===== src/rtl/filt4_level_tx.sv =====
// Transmit side of the filt4 glitch-filter link. Each accepted bit is driven on y as a
// level held for HOLD enable ticks. A one-entry buffer lets back-to-back bits run gap-free.
module filt4_level_tx #(
    parameter int   HOLD     = 12,
    parameter logic IDLE_LVL = 1'b0
) (
    input  logic clk,
    input  logic rst,
    input  logic en,
    input  logic in_valid,
    input  logic in_bit,
    output logic in_ready,
    output logic y,
    output logic busy
);

    localparam int CW = $clog2(HOLD + 1);

    if (HOLD < 1 || HOLD > 255) begin : g_bad_hold
        $error("filt4_level_tx: HOLD must be in 1..255");
    end

    typedef enum logic {StIdle, StHold} state_t;

    state_t          r_state, w_state_d;
    logic [CW-1:0]   r_cnt, w_cnt_d;
    logic            r_y, w_y_d;
    logic            r_pend_bit, w_pend_bit_d;
    logic            r_pend_vld, w_pend_vld_d;
    logic            w_accept;
    logic            w_final;

    assign in_ready = !r_pend_vld;
    assign w_accept = in_valid && in_ready;
    assign w_final  = (r_state == StHold) && en && (r_cnt == CW'(HOLD - 1));
    assign y        = r_y;
    assign busy     = (r_state == StHold) || r_pend_vld;

    always_ff @(posedge clk or posedge rst) begin
        if (rst) begin
            r_state    <= StIdle;
            r_cnt      <= '0;
            r_y        <= IDLE_LVL;
            r_pend_bit <= 1'b0;
            r_pend_vld <= 1'b0;
        end else begin
            r_state    <= w_state_d;
            r_cnt      <= w_cnt_d;
            r_y        <= w_y_d;
            r_pend_bit <= w_pend_bit_d;
            r_pend_vld <= w_pend_vld_d;
        end
    end

    always_comb begin
        w_state_d    = r_state;
        w_cnt_d      = r_cnt;
        w_y_d        = r_y;
        w_pend_bit_d = r_pend_bit;
        w_pend_vld_d = r_pend_vld;
        unique case (r_state)
            StIdle: begin
                if (w_accept) begin
                    w_y_d     = in_bit;
                    w_cnt_d   = '0;
                    w_state_d = StHold;
                end
            end
            StHold: begin
                if (en) begin
                    w_cnt_d = r_cnt + CW'(1);
                end
                if (w_final) begin
                    // Pending bit wins; otherwise a same-cycle offer bypasses the buffer.
                    w_cnt_d = '0;
                    if (r_pend_vld) begin
                        w_y_d        = r_pend_bit;
                        w_pend_vld_d = 1'b0;
                    end else if (w_accept) begin
                        w_y_d = in_bit;
                    end else begin
                        w_state_d = StIdle;
                    end
                end else if (w_accept) begin
                    w_pend_bit_d = in_bit;
                    w_pend_vld_d = 1'b1;
                end
            end
            default: w_state_d = StIdle;
        endcase
    end

endmodule


===== config.mk =====
export PLATFORM = asap7
export DESIGN_NAME = filt4_level_tx
export DESIGN_NICKNAME = d
export VERILOG_FILES = /design/src/rtl/filt4_level_tx.sv
export SDC_FILE = /design/constraint.sdc
export NUM_CORES = 1
export LEC_CHECK = 0
export BUFFER_PORTS_ARGS = -buffer_cell BUFx2_ASAP7_75t_R
export CORE_AREA = 1 1 5.1 5.3
export CORNER = TC
export DETAILED_ROUTE_END_ITERATION = 10
export DIE_AREA = 0 0 6.1 6.3
export GPL_TIMING_DRIVEN = 0
export PLACE_DENSITY = 0.73
export SETUP_SLACK_MARGIN = 5.0
export SYNTH_ARGS = -nofsm -noshare
export SYNTH_HDL_FRONTEND = slang
export SYNTH_SLANG_ARGS = --single-unit

===== constraint.sdc =====
# times in ps, capacitances in fF
create_clock -name clk -period 285 [get_ports clk]
set_input_delay 71.25 -clock clk [delete_from_list [all_inputs] [get_ports clk]]
set_output_delay 71.25 -clock clk [all_outputs]
set_load 2 [all_outputs]

==> results of run 1 <==
state kept, by name (all words and copies together) (netlist names):
name and cells:
r_state 1, r_pend_bit 1, y 1, r_cnt 4
r_pend_vld 1
worst max-delay path: stages (launching register included):
cell and delay [ps]:
DFFASRHQNx1 69, BUFx6f 30, NAND2x1 11, BUFx2 22
area by class of cell:
cell class,instances,share of cell area
plain buffers,2,0.0269
clock buffers,3,0.0252
inverters,9,0.0454
multi-input cells,30,0.353
flip-flops and latches,8,0.350
well taps,30,0.101
tie cells,8,0.0403
repair buffers,7,0.0588
per-layer routing:
metal / wire, um / vias up / share of wire / track usage
M7: 0 / - / 0 / 0
M6: 0 / 0 / 0 / 0
M5: 5 / 0 / 0.049 / 0.0239
M4: 9 / 4 / 0.087 / 0.0241
M3: 50 / 16 / 0.49 / 0.0692
M2: 37 / 262 / 0.36 / 0.0747
M1: - / 193 / - / -
synthesized netlist by cell type:
library cell,instances,area share
INVx1,9,0.058
DFFASRHQNx1,8,0.45
NOR2x1,4,0.052
AOI21x1,3,0.052
NAND2x1,3,0.039
OA21x2,3,0.045
OR3x1,3,0.039
AND3x1,2,0.026
AO21x1,2,0.026
OAI21x1,2,0.034
AND2x2,1,0.013
AND4x1,1,0.015
AND5x1,1,0.017
AOI22x1,1,0.022
BUFx3,1,0.013
BUFx6f,1,0.022
OA22x2,1,0.022
OAI22x1,1,0.022
OR2x2,1,0.013
OR5x1,1,0.017
TIEHIx1,1,0.0065
through the flow:
step | util | hold slack, ps | cells | setup slack (ps)
detailed placement | 0.516 | 57.6 | 94 | 63.4
floorplan | - | 55.0 | 57 | 77.2
CTS | 0.529 | 45.7 | 97 | 42.9
finish | 0.529 | 45.0 | 97 | 43.4
global route | 0.529 | 46.6 | 97 | 36.5
global placement | 0.516 | 56.9 | 94 | 64.1
kinds of logic (layout without fill, tap and decap cells):
logic type,count (synthesis),count (layout)
buffers and inverters,11,21
DFF,8,8
and+or+nand+nor,17,17
other,1,8
AOI/OAI and AO/OA,13,13
final timing paths:
kind	slack, ps	from	cells after the start	end
worst max-delay path	43	r_state	3	busy
worst min-delay path	45	rst	2	r_state
worst max register to register	71	r_state	4	r_cnt[2]
worst min register to register	57	r_cnt[3]	1	r_cnt[3]
max in group asynchronous	222	rst	2	r_cnt[0]
min in group clk	57	r_cnt[3]	1	r_cnt[3]
power by group through the flow:
stage          clock network, mW  registers (mW)  logic [mW]
2_1_floorplan                  0          0.0577      0.0337
3_3_place_gp                   0          0.0585      0.0400
3_5_place_dp                   0          0.0586      0.0404
4_1_cts                   0.0221          0.0579      0.0407
5_1_grt                   0.0233          0.0586      0.0432
6_report                  0.0216          0.0579      0.0404
==> flow_summary.json, run 1 <==
{
  "post_cts_resized": 0,
  "status": "finished clean",
  "h-tree-depth": 1,
  "clk_latency_ps": 38,
  "n_fill_cell": 108,
  "stdcell_area_um2": 8.68,
  "swShare": 0.341,
  "cts_setup_buffers": 0,
  "cts_buffers": 3,
  "crit_fanout": 10,
  "power_density_mw_per_mm2": 13800,
  "dp_hpwl_um": 80.9,
  "wire_per_inst_um": 1.06,
  "core-area_um2": 16.4,
  "yosys.area_share.simple": 0.231,
  "gp_congestion": 0.458,
  "grt_pass1_vias": 480,
  "dieHeight_um": 6.30,
  "hold_viol": 0,
  "firstDrtPassIters": 2,
  "rows": 15,
  "slew_headroom": 0.789,
  "syn2layout_area_growth_pct": 28.2,
  "p_comb_frac": 0.337,
  "synth_comb_area_leader": "simple AND/OR/NAND/NOR gates",
  "cp.arrival_ps": 170,
  "grt_max_degree": 11,
  "drtIter0Drc": 4,
  "max-vdd-ir-drop_v": 0.00300,
  "layout_common_cells": "10 x BUFx2, 9 x INVx1, 8 x DFFASRHQNx1, 8 x TIEHIx1, 4 x NOR2x1",
  "finalPower_uw": 120,
  "rsz0062_at_grt": "no",
  "cts_hold_buf": 0,
  "cp_data_required_time_ps": 214,
  "startpoint_type": "flop",
  "ant_nets": 0,
  "wl_um": 103,
  "hp-class": "in -> async",
  "initial_utilization": 0.412,
  "seq_area_frac_synth": 0.448,
  "drc": 0,
  "power_leakage_nw": 5.98,
  "clock_path_buffers": 2,
  "diodes": 0,
  "ys.warnings.count": 1,
  "yosys.cell_types.count": 21,
  "num_io_pins": 8,
  "synth-compound-area-share": 0.222,
  "place_area_um2": 8.46,
  "p_sw_uw": 40.9,
  "cts_sinks": 8,
  "skew_ps": 2.59,
  "final_common_cell": "BUFx2",
  "crit_path_end_kind": "output pin",
  "grt_pass1_wl_um": 185,
  "tightest_slew_ps": 67.6,
  "vias": 475,
  "dieArea_um2": 38.4,
  "ys_ff_latch": 8,
  "clockPowerShare": 0.180,
  "drv_slew": 0,
  "root_buffer": "BUFx2",
  "p_int_uw": 79.1,
  "fp.dieW_um": 6.10,
  "synth-adder-area-share": 0,
  "finalSetupViolations": 0,
  "fmax_ghz": 4.14,
  "synthesis.area_um2": 6.77,
  "gr-total-overflow": 0,
  "drv_cap": 0,
  "final_layout_size_suffix_gt1_frac": 0.269,
  "syn_inst": 50,
  "p_seq_frac": 0.482,
  "period_minus_slack_ps": 242,
  "layout.nets": 74,
  "criticalPathCategory": "reg -> out",
  "synthXorXnorAreaFrac": 0,
  "via_per_inst": 4.90,
  "clkSlewWorstSetupHoldPaths_ps": 16,
  "period_share": 0.848,
  "seq_area_um2": 3.03,
  "multi_input_area_um2": 3.06,
  "track_usage": 0.0386,
  "avgSynthCellArea_um2": 0.135,
  "fin_tns_setup_ps": 0,
  "io_buffers": 7,
  "cts_tree": "done"
}
(Power assumes the default switching activity.)
==> run 2: changes to the inputs <==
PLACE_DENSITY = 0.75   (was 0.73)
clock period = 200 ps   (was 285 ps; I/O delays follow)
==> run 2 against run 1 <==
  * Worst hold slack got worse by 20 ps
  * Flip-flop and latch count unchanged
  * Combinational power rose by 74%
  * Worst setup slack got worse by 52 ps
  * Critical path depth unchanged
  * Utilization is 6.0 points higher
  * The run now ends with negative setup slack unresolved
  * Sequential power grew 40%
==> flow_summary.json, run 2 (synthesis results as in run 1) <==
{
  "diodes": 0,
  "rows": 15,
  "largest_register_ff_count": 4,
  "num_io_pins": 8,
  "drc": 0,
  "grt_pass1_wl_um": 202,
  "clock_path_buffers": 2,
  "initial_utilization": 0.412,
  "hp-class": "in -> async",
  "cp_data_required_time_ps": 150,
  "fin_cells": 106,
  "seq_area_um2": 3.03,
  "worst-path-stages": 3,
  "crit_chain": "BUFx6f, NAND2x2, BUFx3",
  "final_util": 0.589,
  "vias": 561,
  "syn2layout_area_growth_pct": 42.9,
  "power_leakage_nw": 7.68,
  "skew_ps": 2.20,
  "crit_fanout": 4,
  "whs_ps": 25.1,
  "rsz0062_at_grt": "yes",
  "cpMaxStageDelayCell": "DFFASRHQNx1",
  "cts_tree": "done",
  "gr-total-overflow": 0,
  "violations": "negative setup slack",
  "cts_hold_buf": 0,
  "period_minus_slack_ps": 209,
  "cp.arrival_ps": 159,
  "max-vdd-ir-drop_v": 0.00384,
  "io_buffers": 7,
  "cts_buffers": 3,
  "dieHeight_um": 6.30,
  "grt_max_degree": 9,
  "slowest_delay_ps": 67,
  "final_common_cell": "BUFx3",
  "crit_path_end_kind": "output pin",
  "dp_cells": 94,
  "startpoint_type": "flop",
  "pre_cts_ws_ps": -11.4,
  "dp_hpwl_um": 86.5,
  "drtIter0Drc": 8,
  "finalPower_uw": 182,
  "cts_sinks": 8,
  "slew_headroom": 0.783,
  "cp_top_family": "flip-flops",
  "drv_cap": 0,
  "root_buffer": "BUFx2",
  "track_usage": 0.0436,
  "hold_viol": 0,
  "place_area_um2": 8.46,
  "wire_per_inst_um": 1.21,
  "fmax_ghz": 4.79,
  "ant_nets": 0,
  "fin_ws_ps": -8.87,
  "grt_pass1_vias": 517,
  "status": "finished, violations left",
  "dieArea_um2": 38.4,
  "core-area_um2": 16.4,
  "finalSetupViolations": 2,
  "final_layout_size_suffix_gt1_frac": 0.408,
  "tightest_slew_ps": 69.3,
  "multi_input_area_um2": 3.25,
  "stdcell_area_um2": 9.67,
  "gp_congestion": 0.457,
  "layout_common_cells": "11 x BUFx3, 9 x INVx1, 9 x BUFx2",
  "clkSlewWorstSetupHoldPaths_ps": 15,
  "clk_latency_ps": 37,
  "critPathBufInv": 2,
  "n_fill_cell": 87,
  "period_share": 1.04,
  "wl_um": 128,
  "layout.nets": 83,
  "criticalPathCategory": "reg -> out",
  "firstDrtPassIters": 2,
  "power_density_mw_per_mm2": 18800,
  "reg2regPathDepth": 4,
  "h-tree-depth": 1,
  "via_per_inst": 5.29,
  "drv_slew": 0,
  "fp.dieW_um": 6.10,
  "regMostFlops": "r_cnt",
  "fin_tns_setup_ps": -12.1
}
-- run 2: final cells by class --
type | count | area share
tie | 8 | 0.0362
tap | 30 | 0.0905
multi-input combinational | 30 | 0.336
inverter | 9 | 0.0407
sequential | 8 | 0.314
clock buffer | 3 | 0.0226
timing repair buffer | 16 | 0.136
buffer | 2 | 0.0241
-- run 2: worst paths after layout --
path	startpoint	to	slack, ps
max reg2reg	r_state	r_cnt[2]	-3
min reg2reg	r_pend_bit	r_pend_bit	58
max	r_state	busy	-9
min in group clk	in_bit	r_pend_bit	38
min	rst	r_cnt[2]	25
max in group asynchronous	rst	r_cnt[1]	157
-- run 2: timing repair --
action | 4_1_cts | 5_1_grt
endpoints found under the setup margin | 6 | 7
resized for setup | 2 | 3
setup buffers | 7 | 2
pin swaps | 1 | 1
-- run 2: report_power, final --
| group | internal [mW] | switching (mW) |
|---|---|---|
| Sequential | 0.0679 | 0.0131 |
| Combinational | 0.0369 | 0.0335 |
| Clock | 0.0153 | 0.0152 |
-- run 2: layer usage --
metal	track usage	share of wire	up-vias	wire (um)
M5	0.0392	0.070	0	9
M7	0	0	-	0
M1	-	-	211	-
M6	0	0	0	0
M3	0.0871	0.54	25	69
M2	0.0767	0.33	317	42
M4	0.0103	0.055	8	7
